==> config.mk <==
export PLATFORM = ihp-sg13g2
export DESIGN_NAME = intrpt_cfg_seq
export DESIGN_NICKNAME = d
export VERILOG_FILES = /design/src/rtl/intrpt_pkg.sv /design/src/rtl/intrpt_dup_chk.sv /design/src/rtl/intrpt_cfg_seq.sv
export SDC_FILE = /design/constraint.sdc
export NUM_CORES = 1
export LEC_CHECK = 0
export ABC_CLOCK_PERIOD_IN_PS = 2690
export BUFFER_PORTS_ARGS = -buffer_cell sg13g2_buf_2
export CAP_MARGIN = 20
export CORE_MARGIN = 20
export CORE_UTILIZATION = 55
export CTS_CLUSTER_SIZE = 5
export DETAILED_ROUTE_END_ITERATION = 12
export PLACE_DENSITY = 0.78
export SYNTH_ARGS = -nofsm -noshare
export SYNTH_HDL_FRONTEND = slang
export SYNTH_SLANG_ARGS = --single-unit
==> constraint.sdc <==
create_clock -name clk -period 2.69 [get_ports clk]
set_input_delay 0.1345 -clock clk [delete_from_list [all_inputs] [get_ports clk]]
set_output_delay 0.1345 -clock clk [all_outputs]
set_load 0.005 [all_outputs]
==> src/rtl/intrpt_pkg.sv <==
// Shared types and default sizing for the interrupt configuration sequencer.
package intrpt_pkg;

  function automatic int unsigned tmo_w(input int unsigned max_cnt);
    return $clog2(max_cnt + 1);
  endfunction

  localparam int unsigned NumSlave  = 16;
  localparam int unsigned DataWidth = 4;
  localparam int unsigned Width     = $clog2(NumSlave);
  localparam int unsigned ApbTmo    = 32;
  localparam int unsigned SvcTmo    = 64;
  localparam int unsigned ApbTmoW   = tmo_w(ApbTmo);
  localparam int unsigned SvcTmoW   = tmo_w(SvcTmo);

  typedef enum logic [2:0] {
    StIdle,
    StCheck,
    StSetup,
    StAccess,
    StRun,
    StSvc,
    StAck,
    StDrain
  } seq_state_e;

endpackage

==> src/rtl/intrpt_dup_chk.sv <==
// Seen-bitmap duplicate detector: one bit per possible priority value.
module intrpt_dup_chk #(
  parameter int unsigned data_width = 4
) (
  input  logic                  clk_i,
  input  logic                  rst_ni,
  input  logic                  clr_i,
  input  logic                  chk_i,
  input  logic [data_width-1:0] val_i,
  output logic                  dup_o
);

  localparam int unsigned Bits = 2 ** data_width;

  logic [Bits-1:0] seen_q, seen_d;

  always_comb begin
    seen_d = seen_q;
    if (clr_i) begin
      seen_d = '0;
    end else if (chk_i) begin
      seen_d[val_i] = 1'b1;
    end
  end

  assign dup_o = chk_i & seen_q[val_i];

  always_ff @(posedge clk_i or negedge rst_ni) begin
    if (!rst_ni) begin
      seen_q <= '0;
    end else begin
      seen_q <= seen_d;
    end
  end

endmodule

==> src/rtl/intrpt_cfg_seq.sv <==
// Host-side sequencer for intrpt_cntrl: validates and programs the priority table over APB,
// then runs the interrupt service handshake.
module intrpt_cfg_seq
  import intrpt_pkg::*;
#(
  parameter int unsigned num_slave  = NumSlave,
  parameter int unsigned data_width = DataWidth,
  parameter int unsigned width      = $clog2(num_slave),
  parameter int unsigned apb_tmo    = ApbTmo,
  parameter int unsigned svc_tmo    = SvcTmo
) (
  input  logic                            clk,
  input  logic                            rstn,
  input  logic                            cfg_start,
  input  logic [num_slave*data_width-1:0] cfg_prio,
  output logic                            cfg_busy,
  output logic                            cfg_done,
  output logic                            cfg_err,
  output logic                            psel,
  output logic                            penable,
  output logic                            pwrite,
  output logic [width-1:0]                paddr,
  output logic [data_width-1:0]           pwdata,
  input  logic                            pready,
  input  logic                            perror,
  input  logic                            intrt_valid,
  input  logic [width-1:0]                intrt_to_be_servised,
  output logic                            intrt_servised,
  output logic                            hdl_req,
  output logic [width-1:0]                hdl_id,
  input  logic                            hdl_done,
  output logic                            svc_tmo_err
);

  localparam int unsigned TmoMax = (apb_tmo > svc_tmo) ? apb_tmo : svc_tmo;
  localparam int unsigned TmoW   = tmo_w(TmoMax);
  localparam logic [width-1:0] IdxLast   = width'(num_slave - 1);
  localparam logic [TmoW-1:0]  ApbLimit  = TmoW'(apb_tmo - 1);
  localparam logic [TmoW-1:0]  SvcLimit  = TmoW'(svc_tmo - 1);

  seq_state_e            state_q, state_d;
  logic [width-1:0]      idx_q, idx_d;
  logic [TmoW-1:0]       tmo_q, tmo_d;
  logic [width-1:0]      hdl_id_q, hdl_id_d;
  logic [data_width-1:0] prio_q [num_slave];
  logic [data_width-1:0] prio_d [num_slave];
  logic cfg_done_q, cfg_done_d, cfg_err_q, cfg_err_d, svc_tmo_err_q, svc_tmo_err_d;
  logic seen_clr, seen_chk, seen_dup;

  intrpt_dup_chk #(
    .data_width(data_width)
  ) u_dup_chk (
    .clk_i (clk),
    .rst_ni(rstn),
    .clr_i (seen_clr),
    .chk_i (seen_chk),
    .val_i (prio_q[idx_q]),
    .dup_o (seen_dup)
  );

  always_ff @(posedge clk or negedge rstn) begin
    if (!rstn) begin
      state_q       <= StIdle;
      idx_q         <= '0;
      tmo_q         <= '0;
      hdl_id_q      <= '0;
      prio_q        <= '{default: '0};
      cfg_done_q    <= 1'b0;
      cfg_err_q     <= 1'b0;
      svc_tmo_err_q <= 1'b0;
    end else begin
      state_q       <= state_d;
      idx_q         <= idx_d;
      tmo_q         <= tmo_d;
      hdl_id_q      <= hdl_id_d;
      prio_q        <= prio_d;
      cfg_done_q    <= cfg_done_d;
      cfg_err_q     <= cfg_err_d;
      svc_tmo_err_q <= svc_tmo_err_d;
    end
  end

  always_comb begin
    state_d       = state_q;
    idx_d         = idx_q;
    tmo_d         = tmo_q;
    hdl_id_d      = hdl_id_q;
    prio_d        = prio_q;
    cfg_done_d    = 1'b0;
    cfg_err_d     = 1'b0;
    svc_tmo_err_d = 1'b0;
    seen_clr      = 1'b0;
    seen_chk      = 1'b0;
    if (tmo_q != '1) tmo_d = tmo_q + 1'b1;

    unique case (state_q)
      StIdle, StRun: begin
        // A new table request outranks a pending interrupt in RUN.
        if (cfg_start) begin
          for (int i = 0; i < num_slave; i++) begin
            prio_d[i] = cfg_prio[i*data_width +: data_width];
          end
          idx_d    = '0;
          seen_clr = 1'b1;
          state_d  = StCheck;
        end else if (state_q == StRun && intrt_valid) begin
          hdl_id_d = intrt_to_be_servised;
          state_d  = StSvc;
        end
      end
      StCheck: begin
        seen_chk = 1'b1;
        if (seen_dup) begin
          cfg_err_d = 1'b1;
          state_d   = StIdle;
        end else if (idx_q == IdxLast) begin
          idx_d   = '0;
          state_d = StSetup;
        end else begin
          idx_d = idx_q + 1'b1;
        end
      end
      StSetup: state_d = StAccess;
      StAccess: begin
        if (pready) begin
          if (perror) begin
            cfg_err_d = 1'b1;
            state_d   = StIdle;
          end else if (idx_q == IdxLast) begin
            cfg_done_d = 1'b1;
            state_d    = StRun;
          end else begin
            idx_d   = idx_q + 1'b1;
            state_d = StSetup;
          end
        end else if (tmo_q >= ApbLimit) begin
          cfg_err_d = 1'b1;
          state_d   = StIdle;
        end
      end
      StSvc: begin
        if (hdl_done) begin
          state_d = StAck;
        end else if (tmo_q >= SvcLimit) begin
          svc_tmo_err_d = 1'b1;
          state_d       = StAck;
        end
      end
      StAck: state_d = StDrain;
      // Hold off until the serviced winner is withdrawn so it is not taken twice.
      StDrain: if (!intrt_valid) state_d = StRun;
      default: state_d = StIdle;
    endcase

    if (state_d != state_q) tmo_d = '0;
  end

  always_comb begin
    psel           = 1'b0;
    penable        = 1'b0;
    cfg_busy       = 1'b0;
    hdl_req        = 1'b0;
    intrt_servised = 1'b0;
    unique case (state_q)
      StCheck:  cfg_busy = 1'b1;
      StSetup: begin
        cfg_busy = 1'b1;
        psel     = 1'b1;
      end
      StAccess: begin
        cfg_busy = 1'b1;
        psel     = 1'b1;
        penable  = 1'b1;
      end
      StSvc:    hdl_req = 1'b1;
      StAck:    intrt_servised = 1'b1;
      default: ;
    endcase
    pwrite      = psel;
    paddr       = psel ? idx_q : '0;
    pwdata      = psel ? prio_q[idx_q] : '0;
    hdl_id      = hdl_id_q;
    cfg_done    = cfg_done_q;
    cfg_err     = cfg_err_q;
    svc_tmo_err = svc_tmo_err_q;
  end

endmodule

# ---- Word level (Yosys, flattened, before mapping)
# Index checks and enable logic that the tools add are counted.
dict set report op_classes {
  add_sub_neg 2
  magnitude_cmp 5
  n_eq_ne 15
  n_mux 52
  n_bitwise 4
  n_reduce_logical 12
}
# operator n
set ops {}
lappend ops {{4-bit two-way mux} 10}
lappend ops {{3-bit two-way mux} 11}
lappend ops {{16-bit two-way mux} 2}
lappend ops {{1-bit two-way mux} 21}
lappend ops {{3-bit case mux with 7 select lines} 1}
lappend ops {{4-bit binary-select mux with 4-bit select} 1}
lappend ops {{16-bit bitwise OR} 1}
lappend ops {{7-bit two-way mux} 2}
lappend ops {{3-bit equality test, second input constant} 4}
lappend ops {{4-bit case mux with 3 select lines} 1}
lappend ops {{2-bit inequality test, second input constant} 5}
lappend ops {{7-bit by 1-bit adder with 7-bit output, second input constant} 1}
lappend ops {{7-bit by 5-bit >= comparator with 1-bit output, second input constant} 1}
lappend ops {{7-bit by 6-bit >= comparator with 1-bit output, second input constant} 1}
lappend ops {{7-bit inequality test, second input constant} 1}
lappend ops {{3-bit by 2-bit equality test with 1-bit output, second input constant} 2}
lappend ops {{6-bit AND reduction} 1}
lappend ops {{5-bit >= comparator, second input constant} 1}
lappend ops {{4-bit by 5-bit < comparator with 1-bit output, second input constant} 1}
lappend ops {{4-bit inverter with 5-bit output} 1}
lappend ops {{4-bit by 1-bit adder with 4-bit output, second input constant} 1}
lappend ops {{1-bit binary-select mux with 4-bit select} 1}
lappend ops {{1-bit demux with 4-bit select} 1}
lappend ops {{4-bit equality test, second input constant} 1}
lappend ops {{14 further kinds} 17}
dict set report totals {
  ff_bits 101
  input_bits 75
  output_inout_bits 21
  word_cells 114
}

# ---- Logic depth before layout (Yosys ltp)
# Gate-level depths: netlist (run 1).
dict set report depth {
  ltp_word 11
  mapped_depth 13
}

# ---- Modules after synthesis
# Synthesis (run 1) repeated with hierarchy kept, for this count alone.
dict set report unflattened {
  hier_cells 371
  area_unflattened_um2 8903.3
}
# mod n_inst cells_each area_per_inst_um2 seq_area_each_um2
set by_module_without_submodules {}
lappend by_module_without_submodules {intrpt_cfg_seq 1 297 7451.7 4164.0}
lappend by_module_without_submodules {intrpt_dup_chk 1 74 1451.5 783.8}

# ---- Least setup slack after synthesis (run 1)
# No wires, ideal clock.
dict set report synth_path {
  path_type {register to register}
  from {register idx_q[1]}
  to {register idx_q[0]}
  setup_time_ns 0.119
  arrival_ns 1.598
  required_ns 2.571
  setup_slack_ns 0.973
  path_stages_with_launch 13
  path_buffers 3
  period_less_slack_ns 1.717
  path_cell_list {dfrbpq_1 > buf_16 > mux4_1 > mux2_1 > and2_1 > buf_4 > nor2_2 > mux4_1 > a22oi_1 > nand3_1 > buf_4 > a21o_1 > a21o_1}
}
dict set report synth_via {
  elab_chain_cells 9
  word_cells_on_any_way 14
  classes_between {eq/ne (3); mux (8); bitwise (2); reduce/logical (1)}
}
# item line_no
set synth_rtl {}
lappend synth_rtl {{from (decl)} intrpt_cfg_seq.sv:42} ;# logic [width-1:0] idx_q, idx_d;
lappend synth_rtl {{from (signal assigned)} intrpt_cfg_seq.sv:73} ;# idx_q <= idx_d;
lappend synth_rtl {{4-bit inverter with 5-bit output (not written as such)} intrpt_cfg_seq.sv:57} ;# .val_i (prio_q[idx_q]),
lappend synth_rtl {{4-bit binary-select mux with 4-bit select} intrpt_cfg_seq.sv:57}
lappend synth_rtl {{4-bit two-way mux (not written as such) (2 in a row)} intrpt_cfg_seq.sv:57}
lappend synth_rtl {{1-bit binary-select mux with 4-bit select} intrpt_dup_chk.sv:26} ;# assign dup_o = chk_i & seen_q[val_i];
lappend synth_rtl {{1-bit two-way mux (not written as such)} intrpt_dup_chk.sv:26}
lappend synth_rtl {{1-bit bitwise AND} intrpt_dup_chk.sv:26}
lappend synth_rtl {{2-bit inequality test (no source line)} --}
lappend synth_rtl {{6-bit AND reduction (no source line)} --}
# Parallel ways exist; a longest one is shown, timed or not. The select of a mux whose other input is x is not followed.
# A chain may end at the register's enable or synchronous reset.

# ---- Worst setup path in the final report (run 1)
dict set report layout_path {
  from {register idx_q[2]}
  to {register idx_q[0]}
}
# The elaborated chain is that of the path after synthesis.

==> metrics.md, run 1 <==
| Metric | Value |
|---|---|
| Final Skew | 0.00885 ns |
| Max Slew Vio Count | 0 |
| DR WL/cell | 33.0 um |
| Initial core utilization | 57.0% |
| Worst Setup End Kind | flop |
| GRT Total Usage | 9.70% |
| Slew headroom | 80.2% |
| RSZ-0062 raised after global routing | no |
| Type of the worst setup path | reg -> reg |
| Worst flop-to-flop path endpoint | idx_q[0]$_DFFE_PN0P_ |
| FF-to-FF Start | idx_q[2]$_DFFE_PN0P_ |
| Cell total after placement | 516 |
| Initial antenna violation count | 0 |
| Clock Power Share | 13.5% |
| Least-Margin Pin Slew | 0.495 ns |
| R2R cell count | 11 |
| Setup crit end | idx_q[0]$_DFFE_PN0P_ |
| Fin worst setup slack | 0.472 ns |
| Die Footprint | 0.0285 mm^2 |
| Core area | 0.0160 mm^2 |
| Post-synth top area share | 54.3% |
| Metal2 WL | 11100 um |
| Final worst path period need | 2.22 ns |
| Sequential area share after synthesis | 54.3% |
| Power density cells | 555 mW/mm^2 |
| Antenna Nets Post-Route | 0 |
| Synth Flop Type | dfrbpq_1 |
| Combinational power share | 35.7% |
| Max VDD drop | 4490 uV |
| Initial DRT Pass Iterations | 4 |
| Final setup TNS | 0 ns |
| Largest net degree at the start of global routing | 17 |
| Grt ovf | 0 |
| CTS tree | done |
| Tap Cells | 0 |
| Synth cell types | 38 |
| Flop and latch count out of synthesis | 101 |
| Critical Path RT | 2.92 ns |
| Synthesized area per cell | 22.2 um^2 |
| Setup Buffers After CTS | 0 |
| Static leakage | 390 nW |
| IO buf count | 95 |
| Synthesis-to-layout area growth | 25.7% |
| Clk Latency, worst-skew pair | 0.35 ns |
| Seq pwr share | 50.8% |
| FMAX | 0.451 GHz |
| Final Setup Violations | 0 |
| Post-Syn Area | 0.00911 mm^2 |
| Via Count | 3980 |
| # DRC | 0 |
| Die span in x | 169 um |
| Critical Path Source | idx_q[2]$_DFFE_PN0P_ |
| Final hold vios | 0 |
| Die Ht | 169 um |
| Clock-pin transition on the worst setup and hold timing paths | 0.04 ns |
| Max-cap violation count | 0 |
| CTS sink count | 101 |
| Final net count | 680 |
| Wire length on Metal3 | 8310 um |
| Internal Power | 4.55 mW |
| Psw | 1.81 mW |
| Top Ports | 96 |
| Worst Hold Class | in -> reg |
| CP max FO | 8 |
| Dpl ws | 0.508 ns |
| Non-filler cells, final | 614 |
| Root Driver | buf_4 |
| HPWL Detailed | 13400 um |
| Crit start category | flop |
| Switching share of total power | 28.4% |
| Period utilization | 82.5% |
| H-Tree Depth | 4 |
| Worst R2R Setup Slack | 0.47 ns |
| Cells after synthesis | 410 |
| # diodes | 0 |
| Yosys warns | 1 |
| Synthesized Nets | 485 |
| DR iter-0 viols | 247 |
| Final WL | 20300 um |
| CTS Buf Count | 17 |
| Min-Delay Path Depth | 4 |
| Row cnt | 33 |
| Vias in the first global route | 4156 |
| CP arrival | 2.45 ns |
| Ratio of cells with drive above 1 in the final layout | 21.2% |
| Max-fanout violation count | 1 |
| GP Congestion | 0.552 |
| Via density | 6.48 |
| DR WL Metal4 | 811 um |
| Failing checks | fanout limit |
| Post-synth top area cell | dfrbpq_1 |
| Clk buf depth | 2 |
| First-pass GRT wire length | 30200 um |
| Outcome | finished with violations |
| Area contributors post-synth | dfrbpq_1, mux2_1, mux4_1 |
## sequential cells by signal (all words and copies together), names as in the netlist
| register | count |
|---|---|
| hdl_id | 4 |
| tmo_q | 7 |
| u_dup_chk.seen_q | 16 |
| cfg_done | 1 |
| cfg_err | 1 |
| idx_q | 4 |
| state_q | 3 |
| prio_q | 64 |
| svc_tmo_err | 1 |
## synthesized netlist by cell type (4+ instances only)
library cell and count:
dfrbpq_1 101, mux2_1 73, nor2_1 39, a21oi_1 23, mux4_1 18, nand2_1 17
buf_1 12, inv_1 12, nand3_1 12, o21ai_1 12, and2_1 11, nand2b_1 8
a21o_1 7, a22oi_1 6, nor2b_1 6, buf_2 5, buf_4 5, buf_8 5
nor3_2 4
## worst max-delay path, stage by stage, from the launching register on
cell	delay, ns
dfrbpq_1	0.31
buf_2	0.24
buf_2	0.15
or2_1	0.08
o21ai_1	0.09
nor3_2	0.25
nor2_2	0.10
mux4_1	0.19
a22oi_1	0.11
nand3_1	0.28
a21o_1	0.18
a21o_1	0.12
## timing repair
item	CTS	global route
hold endpoints to repair	69	2
gates resized for setup	0	0
hold buffers	69	1
## cells by family after synthesis
logic type / after synthesis / synth area share, %
multiplexers: 91 / 22.1
flip-flops: 101 / 54.3
buffers and inverters: 42 / 5.34
XOR/XNOR: 4 / 0.637
AO/OA/AOI/OAI: 52 / 5.81
AND/OR/NAND/NOR: 120 / 11.9
## cell type report
type                       instances  area, um^2
fill                             616        4530
multi-input combinational        267        3680
clock inverter                    11        59.9
sequential                       101        4950
clock buffer                      17         392
timing repair buffer             205        2300
inverter                          13        72.6
## power groups by stage
stage / logic [mW] / clock network (mW) / registers (mW)
after global placement: 2.07 / 0 / 3.21
after CTS: 2.21 / 0.851 / 3.20
after floorplan: 2.01 / 0 / 3.07
final: 2.27 / 0.859 / 3.23
after detailed placement: 2.14 / 0 / 3.22
after global routing: 2.43 / 0.923 / 3.27
## placed cells by master, fill, tap and decap left out, types with 4 or more instances in the layout
cell             n
buf_8           16
nor3_2           4
nor2b_1          6
dfrbpq_1       101
buf_1           37
mux4_1          18
nand3_1         12
a21o_1           7
nand2b_1         8
a22oi_1          6
inv_1           23
nand2_1         17
and2_1          11
o21ai_1         12
dlygate4sd3_1   70
mux2_1          73
buf_2           98
nor2_1          39
a21oi_1         23
## metrics by stage
step                      power [mW]  hold WS, ns  area (um^2)  utilization [%]
after floorplan                 5.08        0.232         9110                -
after global placement          5.29        0.276         9860             61.7
after detailed placement        5.36        0.277         9860             61.7
after CTS                       6.26      0.00694        11400             71.5
after global routing            6.63       0.0179        11500             71.6
final                           6.36       0.0349        11500             71.6
## metal layers
| metal | track usage (%) | vias up | share of wire [%] |
|---|---|---|---|
| Metal5 | 0 | - | 0.16 |
| Metal3 | 13.8 | 104 | 41 |
| Metal1 | - | 1947 | - |
| Metal2 | 26.2 | 1924 | 55 |
| Metal4 | 0.273 | 5 | 4.0 |
## worst min-delay path by stage
stage / end / slack, ns / from
2_1_floorplan: cfg_done$_DFF_PN0_ / 0.23 / rstn
3_3_place_gp: u_dup_chk.seen_q[5]$_DFFE_PN0P_ / 0.28 / u_dup_chk.seen_q[5]$_DFFE_PN0P_
6_report: cfg_done$_DFF_PN0_ / 0.03 / perror
5_1_grt: cfg_done$_DFF_PN0_ / 0.02 / perror
4_1_cts: prio_q[28]$_DFFE_PN0P_ / 0.007 / rstn
3_5_place_dp: u_dup_chk.seen_q[4]$_DFFE_PN0P_ / 0.28 / u_dup_chk.seen_q[4]$_DFFE_PN0P_
Power figures use the tool's default switching activity.
==> run 2: changes to the inputs <==
- ABC_CLOCK_PERIOD_IN_PS: 2690 -> 2000
- CORE_UTILIZATION: 55 -> 51
- PLACE_DENSITY: 0.78 -> 0.76
- clock period: 2.69 -> 2 ns (I/O delays scaled with it)
==> run 2 against run 1 <==
Against the previous run: the run still ends with fanout limit unresolved; global-route usage shrank 1.2 points; cell count grew 2.6%; critical path depth is the same; register-to-register slack lost 0.36 ns; clock skew is essentially flat.
==> metrics.md, run 2 (synthesis gave the netlist of run 1 again) <==
| Metric | Value |
|---|---|
| Max FFs per register | 64 (unchanged) |
| Initial core utilization | 53.1% (-3.9 points) |
| Grt ovf | 0 (unchanged) |
| Final net count | 696 (+2.4%) |
| CP arrival | 2.11 ns (-0.34 ns) |
| Max VDD drop | 8340 uV (+86%) |
| Buf/Inv on CP | 2 (unchanged) |
| Synthesis-to-layout area growth | 27.5% |
| Biggest registers after layout | prio_q: 64 flops, u_dup_chk.seen_q: 16 flops, tmo_q: 7 flops |
| Period utilization | 94.2% (+12 points) |
| Final Setup Violations | 0 (unchanged) |
| Failing checks | fanout limit |
| Critical Path RT | 2.22 ns (-0.70 ns) |
| Placement-stage cell area | 0.00999 mm^2 (+1.3%) |
| Max-cap violation count | 0 (unchanged) |
| Slew headroom | 79.2% (-1.1 points) |
| Type of the worst setup path | reg -> reg |
| DR iter-0 viols | 201 (-19%) |
| Max Slew Vio Count | 0 (unchanged) |
| Power consumption | 8.69 mW (+37%) |
| Root Driver | buf_4 |
| CP peak stage delay | 0.25 ns (-0.06 ns) |
| CP delay by family, top | simple AND/OR/NAND/NOR gates |
| Clk Latency, worst-skew pair | 0.34 ns (about the same) |
| Die Footprint | 0.0302 mm^2 (+6.0%) |
| CP max FO | 7 (-1) |
| H-Tree Depth | 4 (unchanged) |
| Commonest cells after routing, fill and taps aside | buf_2, dfrbpq_1, mux2_1 |
| Antenna Nets Post-Route | 0 (unchanged) |
| Final Skew | 0.00933 ns (+0.000477 ns) |
| Least-Margin Pin Slew | 0.522 ns (+0.0265 ns) |
| Commonest non-fill, non-tap cell in the layout | buf_2 |
| Static leakage | 442 nW (+13%) |
| Crit start category | flop |
| Die span in x | 174 um (+2.9%) |
| CTS tree | done |
| Worst Setup End Kind | flop |
| Final setup TNS | 0 ns (unchanged) |
| Row cnt | 34 (+3.0%) |
| Via Count | 3872 (-2.7%) |
| Fin worst setup slack | 0.116 ns (-0.356 ns) |
| Max-fanout violation count | 1 (unchanged) |
| CTS Buf Count | 17 (unchanged) |
| Initial DRT Pass Iterations | 4 (unchanged) |
| Ratio of cells with drive above 1 in the final layout | 22.4% (+1.2 points) |
| Via density | 6.15 (-5.2%) |
| Power density cells | 748 mW/mm^2 (+35%) |
| Final Util | 67.8% (-3.9 points) |
| # DRC | 0 (unchanged) |
| Finished Cell Area | 0.0116 mm^2 (+1.5%) |
| Dpl ws | 0.0000620 ns (-0.508 ns) |
| Clk buf depth | 2 (unchanged) |
| Critical path, cell by cell | buf_2 -> mux2_1 -> nor3_2 -> nor3_2 -> nor2_2 -> mux4_1 -> a22oi_1 -> nand3_1 -> buf_4 -> a21o_1 -> a21o_1 |
| IO buf count | 95 (unchanged) |
| Die Ht | 174 um (+2.9%) |
| Core area | 0.0171 mm^2 (+7.3%) |
| Top Ports | 96 (unchanged) |
| Final WL | 18800 um (-7.4%) |
| Worst Hold Class | in -> reg |
| GP Congestion | 0.593 (+7.4%) |
| DR WL/cell | 29.8 um (-9.8%) |
| Largest Register | prio_q |
| Clock-pin transition on the worst setup and hold timing paths | 0.04 ns (about the same) |
| Largest net degree at the start of global routing | 17 (unchanged) |
| Worst R2R Setup Slack | 0.12 ns (-0.36 ns) |
| GRT Total Usage | 8.53% (-1.2 points) |
| # diodes | 0 (unchanged) |
| Final hold vios | 0 (unchanged) |
| Tap Cells | 0 (unchanged) |
| RSZ-0062 raised after global routing | no |
| FMAX | 0.531 GHz (+18%) |
| Worst path slowest cell | dfrbpq_2 |
| First-pass GRT wire length | 29000 um (-3.9%) |
| Initial antenna violation count | 0 (unchanged) |
| Final worst path period need | 1.88 ns (-0.334 ns) |
| Vias in the first global route | 4112 (-1.1%) |
| Outcome | finished with violations |
| HPWL Detailed | 13500 um (+1.2%) |
| CTS sink count | 101 (unchanged) |
## run 2: repair_timing
item,in CTS,in global routing
resized for setup,0,3
endpoints found under the setup margin,1,11
setup buffers,0,3
hold endpoints to repair,70,0
hold buffers,70,0
pin swaps,1,2
## run 2: report_power, final
part / internal, mW / switching [mW]
registers: 3.93 / 0.375
logic: 1.75 / 1.54
clock network: 0.621 / 0.487
total: 6.29 / 2.40
## run 2: layer usage
| layer | share of wire [%] | up-vias | wire, um | track usage [%] |
|---|---|---|---|---|
| Metal5 | 0.016 | - | 3 | 0 |
| Metal4 | 2.5 | 2 | 460 | 0.149 |
| Metal3 | 46 | 80 | 8590 | 13.7 |
| Metal2 | 52 | 1809 | 9700 | 21.1 |
| Metal1 | - | 1981 | - | - |
## run 2: worst min-delay path, cell delays in order
cell	delay, ns
buf_2	0.05
nor2b_1	0.05
nand3_1	0.07
nor2_1	0.05
## run 2: metrics by stage
| step | cells | hold WS [ns] |
|---|---|---|
| finish | 630 | 0.0167 |
| global route | 630 | 0.0217 |
| detailed placement | 529 | 0.282 |
| global placement | 529 | 0.279 |
| floorplan | 410 | 0.197 |
| CTS | 627 | 0.00519 |
## run 2: final timing paths
path | end | startpoint | cells after the start
max | idx_q[0]$_DFFE_PN0P_ | idx_q[1]$_DFFE_PN0P_ | 11
min | cfg_done$_DFF_PN0_ | perror | 4
max reg2reg | idx_q[0]$_DFFE_PN0P_ | idx_q[1]$_DFFE_PN0P_ | 11
min reg2reg | u_dup_chk.seen_q[2]$_DFFE_PN0P_ | u_dup_chk.seen_q[2]$_DFFE_PN0P_ | 2
max in group asynchronous | u_dup_chk.seen_q[5]$_DFFE_PN0P_ | rstn | 5
min in group asynchronous | prio_q[1]$_DFFE_PN0P_ | rstn | 2
## run 2: area by class of cell
cell class | instances | area, um^2
fillers | 761 | 5530
multi-input cells | 267 | 3680
repair buffers | 221 | 2470
inverters | 13 | 72.6
clock buffers | 17 | 392
flip-flops and latches | 101 | 4950
clock inverters | 11 | 59.9
